### config.mk
export PLATFORM = asap7
export DESIGN_NAME = uart_tx_fifo
export DESIGN_NICKNAME = d
export VERILOG_FILES = /design/src/rtl/uart_tx_fifo.sv
export SDC_FILE = /design/constraint.sdc
export NUM_CORES = 1
export LEC_CHECK = 0
export BUFFER_PORTS_ARGS = -buffer_cell BUFx2_ASAP7_75t_R
export CAP_MARGIN = 20
export CORE_UTILIZATION = 45
export CORNER = WC
export DETAILED_ROUTE_END_ITERATION = 8
export GPL_ROUTABILITY_DRIVEN = 1
export PLACE_DENSITY = 0.68
export SLEW_MARGIN = 20
export SYNTH_ARGS = -nofsm -noshare
export SYNTH_HDL_FRONTEND = slang
export SYNTH_SLANG_ARGS = --single-unit
### constraint.sdc
# times in ps, capacitances in fF
create_clock -name clk -period 890 [get_ports clk]
set_clock_uncertainty 5 [all_clocks]
set_input_delay 178 -clock clk [delete_from_list [all_inputs] [get_ports clk]]
set_output_delay 178 -clock clk [all_outputs]
set_load 1 [all_outputs]
### src/rtl/uart_tx_fifo.sv
// Buffered UART transmitter: valid/ready write port into a FIFO, LSB-first framing on tx.
// Define UART_TX_CTS_EN to add the cts_n flow-control input (frames start only while cts_n is low).
module uart_tx_fifo #(
    parameter int CLK_FREQ   = 50_000_000,
    parameter int BAUD_RATE  = 9600,
    parameter int DATA_LEN   = 8,
    parameter int PARITY_BIT = 0,
    parameter int STOP_BIT   = 1,
    parameter int FIFO_DEPTH = 16
) (
    input  logic                          clk,
    input  logic                          rst,
    input  logic [DATA_LEN-1:0]           in_data,
    input  logic                          in_valid,
    output logic                          in_ready,
    output logic                          tx,
    output logic                          busy,
    output logic [$clog2(FIFO_DEPTH):0]   fifo_count
`ifdef UART_TX_CTS_EN
    ,
    input  logic                          cts_n
`endif
);

    localparam int HALF_DIV = CLK_FREQ / (2 * BAUD_RATE);
    localparam int DW       = $clog2(HALF_DIV);
    localparam int AW       = $clog2(FIFO_DEPTH);
    localparam int CW       = AW + 1;

    localparam logic [DW-1:0] DIV_LAST  = DW'(HALF_DIV - 1);
    localparam logic [CW-1:0] FULL_CNT  = CW'(FIFO_DEPTH);
    localparam logic [3:0]    DATA_LAST = 4'(DATA_LEN - 1);
    // Stop length in half-bits minus one: 2, 4 or 3 half-bits.
    localparam logic [1:0]    STOP_LAST = (STOP_BIT == 2) ? 2'd3 :
                                          (STOP_BIT == 3) ? 2'd2 : 2'd1;

    typedef enum logic [2:0] {
        S_IDLE,
        S_START,
        S_DATA,
        S_PARITY,
        S_STOP
    } state_e;

    // ---------------- FIFO ----------------
    logic [DATA_LEN-1:0] mem_q [FIFO_DEPTH];
    logic [AW-1:0]       wr_ptr_q, rd_ptr_q;
    logic [CW-1:0]       count_q, count_d;
    logic [DATA_LEN-1:0] head;
    logic                wr_en, pop;

    assign in_ready = (count_q != FULL_CNT);
    assign wr_en    = in_valid && in_ready;
    assign head     = mem_q[rd_ptr_q];
    assign count_d  = count_q + CW'(wr_en) - CW'(pop);

    // NOTE: the storage array has no reset; count_q == 0 already marks every entry as invalid.
    always_ff @(posedge clk) begin
        if (wr_en) mem_q[wr_ptr_q] <= in_data;
    end

    // NOTE: sequential state uses non-blocking assignments only, so every flop samples pre-edge values.
    always_ff @(posedge clk or negedge rst) begin
        if (!rst) begin
            wr_ptr_q <= '0;
            rd_ptr_q <= '0;
            count_q  <= '0;
        end else begin
            if (wr_en) wr_ptr_q <= wr_ptr_q + AW'(1);
            if (pop)   rd_ptr_q <= rd_ptr_q + AW'(1);
            count_q <= count_d;
        end
    end

    // ---------------- flow control ----------------
    logic cts_ok;
`ifdef UART_TX_CTS_EN
    logic [1:0] cts_sync_q;

    always_ff @(posedge clk or negedge rst) begin
        if (!rst) cts_sync_q <= 2'b11;
        else      cts_sync_q <= {cts_sync_q[0], cts_n};
    end

    assign cts_ok = ~cts_sync_q[1];
`else
    assign cts_ok = 1'b1;
`endif

    // ---------------- framing FSM ----------------
    state_e              state_q, state_d;
    logic [DW-1:0]       div_q, div_d;
    logic [1:0]          half_q, half_d;
    logic [3:0]          bit_q, bit_d;
    logic [DATA_LEN-1:0] shift_q, shift_d;
    logic                parity_q, parity_d;
    logic                tx_q, tx_d;
    logic                busy_q, busy_d;
    logic                half_tick, bit_end, start, can_start;

    assign can_start = (count_q != '0) && cts_ok;

    // NOTE: every combinational output gets a default first, so no path can infer a latch.
    always_comb begin
        state_d   = state_q;
        div_d     = div_q;
        half_d    = half_q;
        bit_d     = bit_q;
        shift_d   = shift_q;
        parity_d  = parity_q;
        start     = 1'b0;
        half_tick = (div_q == DIV_LAST);
        bit_end   = half_tick && (half_q == ((state_q == S_STOP) ? STOP_LAST : 2'd1));

        if (state_q != S_IDLE) begin
            div_d = half_tick ? '0 : div_q + DW'(1);
            if (bit_end)        half_d = '0;
            else if (half_tick) half_d = half_q + 2'd1;
        end

        case (state_q)
            S_IDLE:   start = can_start;
            S_START:  if (bit_end) begin
                          state_d = S_DATA;
                          bit_d   = '0;
                      end
            S_DATA:   if (bit_end) begin
                          shift_d = shift_q >> 1;
                          if (bit_q == DATA_LAST) state_d = (PARITY_BIT != 0) ? S_PARITY : S_STOP;
                          else                    bit_d   = bit_q + 4'd1;
                      end
            S_PARITY: if (bit_end) state_d = S_STOP;
            S_STOP:   if (bit_end) begin
                          state_d = S_IDLE;
                          start   = can_start;
                      end
            default:  state_d = S_IDLE;
        endcase

        // Frame start restarts the divider so bit edges line up with the start bit.
        if (start) begin
            state_d  = S_START;
            div_d    = '0;
            half_d   = '0;
            shift_d  = head;
            parity_d = (PARITY_BIT == 1) ? ~^head : ^head;
        end
        pop = start;

        case (state_q)
            S_START:  tx_d = 1'b0;
            S_DATA:   tx_d = shift_q[0];
            S_PARITY: tx_d = parity_q;
            default:  tx_d = 1'b1;
        endcase
        busy_d = (state_q != S_IDLE) || (count_q != '0);
    end

    always_ff @(posedge clk or negedge rst) begin
        if (!rst) begin
            state_q  <= S_IDLE;
            div_q    <= '0;
            half_q   <= '0;
            bit_q    <= '0;
            shift_q  <= '0;
            parity_q <= 1'b0;
            tx_q     <= 1'b1;
            busy_q   <= 1'b0;
        end else begin
            state_q  <= state_d;
            div_q    <= div_d;
            half_q   <= half_d;
            bit_q    <= bit_d;
            shift_q  <= shift_d;
            parity_q <= parity_d;
            tx_q     <= tx_d;
            busy_q   <= busy_d;
        end
    end

    assign tx         = tx_q;
    assign busy       = busy_q;
    assign fifo_count = count_q;

endmodule

After elaboration in Yosys (flattened, before gate mapping):

Memory sizes are Yosys's and may differ from the RTL's.
Index checks and enable logic that the tools add are counted.

* bitwise operators: 0
* reductions and logical operators: 16
* shift operators: 0
* div/mod/pow operators: 0
* multipliers: 0
* equal/unequal tests: 17
* add/subtract/negate cells: 7
* multiplexer cells: 26
* order comparisons: 0

Operator list (count)
* two-way mux 12 bit: 3
* two-way mux 8 bit: 3
* two-way mux 3 bit: 6
* != test 3 bit, second input constant: 5
* case mux 3 bit (5 select lines): 1
* adder 12 x 1 -> 12 bit, second input constant: 1
* adder 4 x 1 -> 4 bit, second input constant: 3
* == test 12 bit, second input constant: 1
* two-way mux 4 bit: 3
* two-way mux 2 bit: 4
* != test 2 bit, second input constant: 4
* case mux 4 bit (2 select lines): 1
* nonzero test 2 bit: 4
* parity 8 bit: 1
* == test 3 x 2 -> 1 bit, second input constant: 2
* AND reduction 6 bit: 1
* nonzero test 3 bit: 2
* adder 5 x 1 -> 5 bit: 1
* != test 5 bit, second input constant: 1
* nonzero test 5 bit: 1
* subtractor 5 x 1 -> 5 bit: 1
* == test 4 x 3 -> 1 bit, second input constant: 1
* AND reduction 2 bit: 2
* AND reduction 4 bit: 1
* other kinds (10): 13

* memory bits (writable): 128
* word-level logic and storage cells: 78
* memories: 1
* input port bits: 11
* output and inout bits: 8
* bits in read-only memories: 0
* register bits after elaboration: 45
* latch bits: 0

Memories
* mem_q: words 16, width 8, rd ports 1, clocked after Yosys merged registers in 0, write ports 1, RTL line 46 `logic [DATA_LEN-1:0] mem_q [FIFO_DEPTH];`

Depth between registers and ports, before layout:

Gate-level depths: netlist of the first run.

* depth in word-level cells: 6
* depth in mapped cells: 13
* gate-level depth less buffers: 12

Least setup slack after synthesis of the first run:

OpenSTA, ideal clock, no wires.

* path type: reg2reg
* start point: register div_q[3]
* end point: register count_q[4], in the netlist fifo_count[4]
* stages on the path, launching flop included: 14
* setup time: 34.3 ps
* data arrival time: 626.5 ps
* clock period less this slack: 665.8 ps
* buffers on the path: 2
* path slack: 224.2 ps
* required time: 850.7 ps
* path through: DFFASRHQNx1 INVx1 AND4x1 AND5x1 AND3x1 BUFx2 OA21x2 BUFx2 NAND2x1 FAx1 OR4x1 INVx1 AO21x1 XNOR2x2

* longest elaborated chain between the ends: 5

RTL lines
* start, declared: RTL line 92 `logic [DW-1:0] div_q, div_d;`
* start signal, assigned: RTL line 171 `div_q <= div_d;`
* == test 12 bit: RTL line 112 `half_tick = (div_q == DIV_LAST);`
* logical AND 1 bit: RTL line 113 `bit_end = half_tick && (half_q == ((state_q == S_STOP) ? STOP_LAST : 2'd1));`
* two-way mux 1 bit: RTL line 133 `S_STOP: if (bit_end) begin`
* case mux 1 bit (2 select lines): RTL line 121 `case (state_q)`
* subtractor 5 x 1 -> 5 bit: RTL line 55 `assign count_d = count_q + CW'(wr_en) - CW'(pop);`
* named net count_d[4]: RTL line 48 `logic [CW-1:0] count_q, count_d;`
* end signal, assigned: RTL line 71 `count_q <= count_d;`
* end, declared: RTL line 48

The timed path passes the listed nets, and every way through them passes these cells.
A chain may end at the register's enable or synchronous reset.

Worst setup path in the final report of the first run:

Ends and elaborated chain as after synthesis.

==> summary.txt, run 1 <==
Global route
  • First-pass GRT wire length: 3620 um
  • Grt ovf: 0
  • Number of global-route vias before repair: 7092
  • Gr usage total: 8.14%
  • Largest net degree at the start of global routing: 93

Timing
  • FMAX: 1330 MHz
  • Final min period: 750 ps
  • Setup violators final: 0
  • RSZ-0062 raised after global routing: no
  • Slew @ Worst Pin: 242 ps
  • Final worst setup slack: 140 ps
  • Slew Viols, Final: 0
  • Fin crit share: 84.3%
  • Final Hold Vio Count: 0
  • Setup TNS: 0 ps
  • Normalized max-slew margin: 24.5%

Clock tree
  • Clk buf depth: 2
  • H-tree Lvls: 4
  • Clock Tree Root: BUFx4
  • Hold-fix buffer count after cts: 0
  • Post_cts resized: 0
  • Postcts setup bufs: 0
  • Clock transition at the registers of the reported paths: 26 ps
  • Cts bufs inserted: 17
  • Skew-Pair Late Insertion Delay: 128 ps
  • CTS tree: done
  • Clock Sinks: 173

Drt
  • Drt wl/cell: 2.06 um
  • Routed WL: 2270 um
  • Routed Antenna Nets: 0
  • Via count: 8016
  • Mean number of vias per cell: 7.29
  • Drt first pass iters: 3
  • DRC violations left: 0
  • Number of DRC markers in iteration 0: 212

Yosys
  • FF+latch count, synth: 173
  • Sequential fraction of the synthesis area: 43.8%
  • Cells after synthesis: 938
  • Synth cell types: 36
  • Post-synth top cells: 159 x AO21x1, 138 x NOR2x1, 128 x DFFHQNx1
  • Fraction of registers with async set/reset: 26.0%
  • Synth Warn #: 1
  • Synth Cell Area: 124 sq um
  • Main synth FF type: DFFHQNx1
  • Top-count cell post-synth: AO21x1
  • Synth top area share: 30.0%
  • Synth area leaders: DFFHQNx1 30%, DFFASRHQNx1 14%, AO21x1 11%, NOR2x1 9.7%, OA211x2 5.0%
  • Post-synthesis average cell area: 0.132 sq um
  • Leading area contributor after synthesis: DFFHQNx1

Setup path
  • Required time worst endpoint: 980 ps
  • FF-to-FF Start: div_q[3]$_DFFE_PN0P_
  • CP endpoint kind: flip-flop
  • Largest stage delay on the critical path: 118 ps
  • Crit path launch type: flip-flop
  • Cell breakdown of the critical path: INVx1 -> AND4x1 -> AND5x1 -> AND3x1 -> OA21x2 -> XNOR2x2 -> NOR2x1 -> FAx1 -> OR4x1 -> INVx1 -> AO21x1 -> XNOR2x2
  • Crit path max-delay family: simple AND/OR/NAND/NOR gates
  • Setup crit start: div_q[3]$_DFFE_PN0P_
  • Slowest CP cell: DFFASRHQNx1
  • Critical path buffers and inverters: 2
  • Setup CP Type: flip-flop to flip-flop
  • Crit-path max FO: 15
  • WP data arrival: 840 ps

Final layout
  • Cell area after layout: 133 sq um
  • Share of layout cells above drive strength 1: 20.4%
  • Nets: 977
  • Antenna fix cells: 0
  • Area delta synth->final: 7.11%

Floorplanning
  • Die Area: 347 sq um
  • Core Region: 273 sq um
  • Starting density of the core: 45.5%
  • FP Rows: 61
  • Chip height: 18.6 um
  • Die X: 18.6 um
  • Num ports: 19

Placement
  • I/O Buffers: 18
  • Post-DP Area: 126 sq um
  • Detailed Place HPWL: 1470 um
  • Post-placement worst setup slack: 147 ps
  • Placer's final routability congestion estimate: 0.559

Run status
  • Outcome: finished clean

Power and ir drop
  • Total leakage power: 1450 nW
  • P per Cell Area: 6020 nW/um^2
  • Total power: 0.000801 W
  • Worst vdd ir: 3390 uV

Hold path
  • Min-delay worst type: primary input to async pin

Flow run
  • Max Cap Viol: 0
[sequential cells by signal, indices dropped and copies added (netlist names)]
signal,flops
wr_ptr_q,4
bit_q,4
half_q,2
rd_ptr_q,4
fifo_count,5
mem_q,128
busy,1
parity_q,1
tx,1
shift_q,8
div_q,12
state_q,3
[area by class of cell]
class / count / area [sq um]
fillers: 1383 / 140
multi-input cells: 620 / 60.6
flip-flops and latches: 173 / 54.4
clock buffers: 23 / 5.31
inverters: 83 / 3.67
well taps: 122 / 3.56
repair buffers: 25 / 2.08
tie cells: 45 / 1.97
clock inverters: 9 / 1.55
[metrics by stage]
stage	hold slack, ps	utilization [%]	cells
3_5_place_dp	76.6	46.1	1066
5_1_grt	52.0	48.7	1100
3_3_place_gp	75.8	46.1	1066
2_1_floorplan	72.6	-	982
4_1_cts	55.0	48.6	1098
6_report	55.1	48.7	1100
[layout by cell type, fill, tap and decap left out, types with 5 or more instances in the layout]
master       instances
AND3x1              34
OR4x1               13
AND4x1               6
INVx1               80
OA21x2               9
OR2x2                8
AOI21x1              5
OR3x1               23
DFFASRHQNx1         45
DFFHQNx1           128
BUFx10              16
AND2x2              44
NAND2x1             63
NOR2x1             138
BUFx2               22
XNOR2x2             14
AO211x2              6
TIEHIx1             45
OAI21x1             14
AO21x1             159
OA211x2             53
[path summary, 6_finish.rpt]
check,endpoint,cells after the start,slack (ps)
setup / recovery,fifo_count[4]$_DFF_PN0_,12,140
hold / removal,fifo_count[4]$_DFF_PN0_,1,55
setup reg to reg,fifo_count[4]$_DFF_PN0_,12,140
hold reg to reg,shift_q[1]$_DFFE_PN0P_,1,76
max in group asynchronous,tx$_DFF_PN1_,2,602
min in group clk,shift_q[1]$_DFFE_PN0P_,1,76
[worst reg2reg max path: cells and delay by family (launching register included)]
kind / cells / stage delay [ps]
AOI/OAI and AO/OA: 2 / 119
xor gates and xnor gates: 2 / 112
adders and majority gates: 1 / 42
buffers and inverters: 2 / 39
DFF: 1 / 118
and+or+nand+nor: 5 / 284
[where the power goes]
group	switching, W	total (W)	internal [W]
Combinational	0.000102	0.000250	0.000148
Clock	0.0000738	0.000179	0.000105
Sequential	0.0000599	0.000372	0.000311
[cells by family after synthesis]
kind of cell | count (synthesis) | synth area share (%)
compound gates | 266 | 22.3
xor+xnor | 17 | 2.19
fa+ha+maj | 1 | 0.164
buf+inv | 144 | 7.45
flops | 173 | 43.8
other cells | 1 | 0.0352
simple gates | 336 | 24.1
[metal layers]
metal	track usage [%]	routed length [um]
M2	21.2	978
M4	1.91	189
M5	1.50	24
M7	0	0
M3	15.4	1070
M6	0	0
(Power assumes the default switching activity.)
==> inputs of run 2 (changes only) <==
Settings changed: PLACE_DENSITY 0.68 to 0.7.
Clock period 890 ps to 690 ps, I/O delays scaled along.
==> summary.txt, run 2 (synthesis results as in run 1) <==
Run status
  • Outcome: finished clean

Final layout
  • Largest register by flop count: mem_q
  • Share of layout cells above drive strength 1: 21.3%
  • Largest registers: mem_q: 128 flops, div_q: 12 flops, shift_q: 8 flops
  • Area delta synth->final: 7.40%
  • Most common cell after layout, fill and taps aside: AO21x1
  • Max reg flops: 128
  • Most frequent cells in the layout: 159 x AO21x1, 138 x NOR2x1, 128 x DFFHQNx1
  • Antenna fix cells: 0
  • Nets: 988

Timing
  • Normalized max-slew margin: 24.9%
  • Fin crit share: 91.8%
  • RSZ-0062 raised after global routing: no
  • Setup violators final: 0
  • Setup TNS: 0 ps
  • Final min period: 634 ps
  • Slew Viols, Final: 0
  • Final Hold Vio Count: 0
  • Slew @ Worst Pin: 240 ps
  • FMAX: 1580 MHz

Setup path
  • FF-to-FF End: fifo_count[4]$_DFF_PN0_
  • CP endpoint kind: flip-flop
  • WP data arrival: 723 ps
  • FF-to-FF setup slack: 56 ps
  • Crit path depth: 12
  • Setup CP Type: flip-flop to flip-flop
  • Critical path buffers and inverters: 2
  • Largest stage delay on the critical path: 115 ps
  • Worst Setup EP: fifo_count[4]$_DFF_PN0_
  • Setup crit start: div_q[5]$_DFFE_PN0P_
  • Required time worst endpoint: 779 ps
  • Cell breakdown of the critical path: INVx1 -> AND4x1 -> AND5x1 -> AND3x1 -> OA21x2 -> XNOR2x2 -> NOR2x1 -> FAx1 -> OR4x1 -> INVx1 -> AO21x1 -> XNOR2x2
  • Reg2Reg Depth: 12
  • FF-to-FF Start: div_q[5]$_DFFE_PN0P_
  • Crit path launch type: flip-flop
  • Slowest CP cell: DFFASRHQNx1
  • Crit-path max FO: 5
  • Crit path max-delay family: simple AND/OR/NAND/NOR gates

Clock tree
  • Clk buf depth: 2
  • Clock Tree Root: BUFx4
  • Cts bufs inserted: 17
  • H-tree Lvls: 4
  • Post_cts resized: 0
  • Clock Sinks: 173
  • CTS tree: done
  • Skew-Pair Late Insertion Delay: 129 ps
  • Clock transition at the registers of the reported paths: 27 ps
  • Postcts setup bufs: 0
  • Hold-fix buffer count after cts: 0

Drt
  • Number of DRC markers in iteration 0: 207
  • Routed Antenna Nets: 0
  • Drt first pass iters: 4
  • Drt wl/cell: 2.03 um
  • Mean number of vias per cell: 7.22
  • Routed WL: 2260 um
  • Via count: 8016
  • DRC violations left: 0

Global route
  • Largest net degree at the start of global routing: 49
  • M3 usage: 15.4%
  • Gr busiest metal: M2
  • Gr usage total: 7.99%
  • Number of global-route vias before repair: 6925
  • M2 Resource Use GR: 20.3%
  • Grt ovf: 0
  • Routing usage on M4: 1.73%
  • First-pass GRT wire length: 3560 um

Floorplanning
  • Starting density of the core: 45.5%
  • Chip height: 18.6 um
  • FP Rows: 61
  • Core Region: 273 sq um
  • Die Area: 347 sq um
  • Num ports: 19
  • Die X: 18.6 um

Placement
  • I/O Buffers: 18
  • Detailed Place HPWL: 1500 um
  • Placer's final routability congestion estimate: 0.583

Power and ir drop
  • Sw Ratio: 31.4%
  • Total leakage power: 1440 nW
  • Total power: 0.00100 W
  • P per Cell Area: 7510 nW/um^2
  • Internal power: 0.000687 W
  • Flop pwr share: 47.6%
  • Clock Power Share: 19.7%
  • Logic pwr share: 32.7%
  • Worst vdd ir: 3580 uV
  • NetSw: 0.000314 W

Hold path
  • Min-delay worst type: primary input to async pin

Flow run
  • Max Cap Viol: 0
-- run 2: cell count changes in the layout (fill, tap and decap cells not counted), sizes merged --
cell / delta
BUF: +6
CKINVDC: +4
INV: +1
-- run 2: worst min path at each step --
stage	startpoint	end	cells after the start
floorplan	shift_q[1]$_DFFE_PN0P_	shift_q[1]$_DFFE_PN0P_	1
global placement	shift_q[1]$_DFFE_PN0P_	shift_q[1]$_DFFE_PN0P_	1
detailed placement	shift_q[1]$_DFFE_PN0P_	shift_q[1]$_DFFE_PN0P_	1
CTS	rst	state_q[0]$_DFFE_PN0P_	1
global route	rst	half_q[0]$_DFFE_PN0P_	1
finish	rst	state_q[0]$_DFFE_PN0P_	1
-- run 2: metal layers --
layer  routed length [um]  part of all wire [%]
M2                    973                    43
M3                   1080                    48
M4                    168                   7.4
M5                     37                   1.6
M6                      0                     0
M7                      0                     0
-- run 2: power by group through the flow --
stage | Combinational [W] | Sequential [W] | Clock [W]
after detailed placement | 0.000325 | 0.000485 | 0
after CTS | 0.000328 | 0.000478 | 0.000200
final | 0.000328 | 0.000477 | 0.000198
after global placement | 0.000322 | 0.000485 | 0
after floorplan | 0.000297 | 0.000477 | 0
after global routing | 0.000345 | 0.000483 | 0.000207
-- run 2: cell type report --
type                    count  area [sq um]
fillers                  1347           140
multi-input cells         620          60.6
flip-flops and latches    173          54.4
inverters                  83          3.67
well taps                 122          3.56
clock buffers              18          3.44
clock inverters            14          3.05
repair buffers             36          2.81
tie cells                  45          1.97
-- run 2: through the flow --
step           hold slack [ps]  worst slack (ps)  cells  util [%]  instance area (sq um)
2_1_floorplan             72.6              24.2    982         -                    126
3_3_place_gp              75.9              69.0   1079      46.5                    127
3_5_place_dp              76.4              62.1   1079      46.5                    127
4_1_cts                   39.6              56.5   1111      48.9                    133
5_1_grt                   38.8              36.9   1111      48.9                    133
6_report                  38.6              56.4   1111      48.9                    133
==> inputs of run 3 (changes only) <==
Clock period 690 ps to 520 ps, I/O delays scaled along.
==> summary.txt, run 3 (synthesis results as in run 1) <==
Flow run
  • Max Cap Viol: 0

Final layout
  • Final cell count without fillers: 1188
  • Largest register by flop count: mem_q
  • Nets: 1065
  • Multi-input logic area: 61.0 sq um
  • Fill count: 1347
  • Largest registers: mem_q: 128 flops, div_q: 12 flops, shift_q: 8 flops
  • Antenna fix cells: 0
  • Share of layout cells above drive strength 1: 27.4%
  • Area delta synth->final: 13.7%
  • Most common cell after layout, fill and taps aside: AO21x1
  • Max reg flops: 128
  • Most frequent cells in the layout: 158 x AO21x1, 138 x NOR2x1, 128 x DFFHQNx1
  • Register area: 54.4 sq um

Setup path
  • FF-to-FF Start: div_q[9]$_DFFE_PN0P_
  • Largest stage delay on the critical path: 95 ps
  • Crit-path max FO: 3
  • WP data arrival: 704 ps
  • Required time worst endpoint: 617 ps
  • Reg2Reg Depth: 12
  • Setup CP Type: flip-flop to flip-flop
  • Cell breakdown of the critical path: INVx1 -> AND4x1 -> AND5x1 -> AND3x1 -> OA21x2 -> XNOR2x2 -> NOR2x1 -> FAx1 -> OR4x1 -> INVx1 -> AO21x1 -> XNOR2x2
  • FF-to-FF setup slack: -88 ps
  • FF-to-FF End: fifo_count[4]$_DFF_PN0_
  • Crit path launch type: flip-flop
  • Slowest CP cell: DFFASRHQNx1
  • CP endpoint kind: flip-flop

Drt
  • DRC violations left: 0
  • Routed WL: 2350 um
  • Drt first pass iters: 4
  • Number of DRC markers in iteration 0: 250
  • Via count: 8387
  • Routed Antenna Nets: 0
  • Mean number of vias per cell: 7.06
  • Drt wl/cell: 1.98 um

Run status
  • Violated checks: setup timing
  • Outcome: complete, but fails checks

Timing
  • Normalized max-slew margin: 34.8%
  • Final min period: 608 ps
  • Setup violators final: 11
  • Setup TNS: -327 ps
  • Fin crit share: 117%
  • Slew @ Worst Pin: 209 ps
  • Final Hold Vio Count: 0
  • RSZ-0062 raised after global routing: yes
  • Slew Viols, Final: 0
  • FMAX: 1650 MHz
  • Final worst setup slack: -87.5 ps
  • Final hold slack: 4.07 ps

Placement
  • Placed cells: 1152
  • I/O Buffers: 18
  • Post-placement worst setup slack: -91.0 ps
  • Placer's final routability congestion estimate: 0.555
  • Detailed Place HPWL: 1640 um

Floorplanning
  • Die X: 18.6 um
  • Starting density of the core: 45.5%
  • Num ports: 19
  • Chip height: 18.6 um
  • Die Area: 347 sq um
  • Core Region: 273 sq um
  • FP Rows: 61

Clock tree
  • Clock transition at the registers of the reported paths: 29 ps
  • CTS tree: done
  • H-tree Lvls: 4
  • Clock Sinks: 173
  • Skew-Pair Late Insertion Delay: 130 ps
  • Clk buf depth: 2
  • Cts bufs inserted: 17
  • Clock Tree Root: BUFx4

Power and ir drop
  • P per Cell Area: 9600 nW/um^2
  • Total leakage power: 1660 nW
  • Worst vdd ir: 4380 uV
  • Total power: 0.00136 W

Hold path
  • Min-delay worst type: primary input to async pin

Global route
  • Number of global-route vias before repair: 7433
  • First-pass GRT wire length: 3730 um
  • Grt ovf: 0
  • Gr usage total: 8.42%
  • Largest net degree at the start of global routing: 31
==> run 3: cell count changes in the layout (fill, tap and decap cells not counted), sizes merged <==
cell     before  now
BUF          54  130
CKINVDC       7    9
INV          90   89
==> run 3: cell type report <==
cell class | instances | share of cell area [%]
clock inverters | 15 | 2.54
inverters | 83 | 2.61
repair buffers | 113 | 6.94
multi-input cells | 620 | 43.1
tie cells | 45 | 1.39
flip-flops and latches | 173 | 38.5
well taps | 122 | 2.52
clock buffers | 17 | 2.38
==> run 3: timing repair <==
| action | 4_1_cts | 5_1_grt |
|---|---|---|
| resized for setup | 5 | 13 |
| hold buffers | 0 | 0 |
| setup buffers | 1 | 4 |
| gates cloned | 0 | 0 |
| pin swaps | 6 | 4 |
| endpoints found under the setup margin | 10 | 57 |
==> run 3: worst max path at each step <==
stage	start	end	cells after the start
finish	div_q[9]$_DFFE_PN0P_	fifo_count[4]$_DFF_PN0_	12
global route	div_q[9]$_DFFE_PN0P_	fifo_count[4]$_DFF_PN0_	12
CTS	div_q[9]$_DFFE_PN0P_	fifo_count[4]$_DFF_PN0_	12
detailed placement	div_q[9]$_DFFE_PN0P_	fifo_count[4]$_DFF_PN0_	12
global placement	div_q[9]$_DFFE_PN0P_	fifo_count[4]$_DFF_PN0_	12
floorplan	div_q[9]$_DFFE_PN0P_	fifo_count[4]$_DFF_PN0_	13
==> run 3: through the flow <==
stage               instance area (sq um)  util [%]
CTS                                   141      51.5
floorplan                             126         -
global placement                      133      48.8
global route                          141      51.8
finish                                141      51.8
detailed placement                    133      48.8
==> run 3: layer usage <==
| layer | wire [um] | vias to the layer above | global-route usage (%) |
|---|---|---|---|
| M1 | - | 3328 | - |
| M2 | 978 | 4653 | 20.9 |
| M3 | 1160 | 372 | 17.0 |
| M4 | 178 | 34 | 1.87 |
| M5 | 28 | 0 | 1.36 |
| M6 | 0 | 0 | 0 |
| M7 | 0 | - | 0 |
==> run 3: report_power, final <==
group / switching, W / internal, W / leakage (nW)
Clock: 0.000143 / 0.000126 / 107
Sequential: 0.0000962 / 0.000532 / 502
Combinational: 0.000187 / 0.000271 / 1050
==> run 3: worst max-delay path, delay by kind of cell (launching register included) <==
family / cells / cell delay (ps)
compound gates: 2 / 68
xor+xnor: 2 / 92
fa+ha+maj: 1 / 39
buf+inv: 2 / 43
flops: 1 / 95
simple gates: 5 / 237
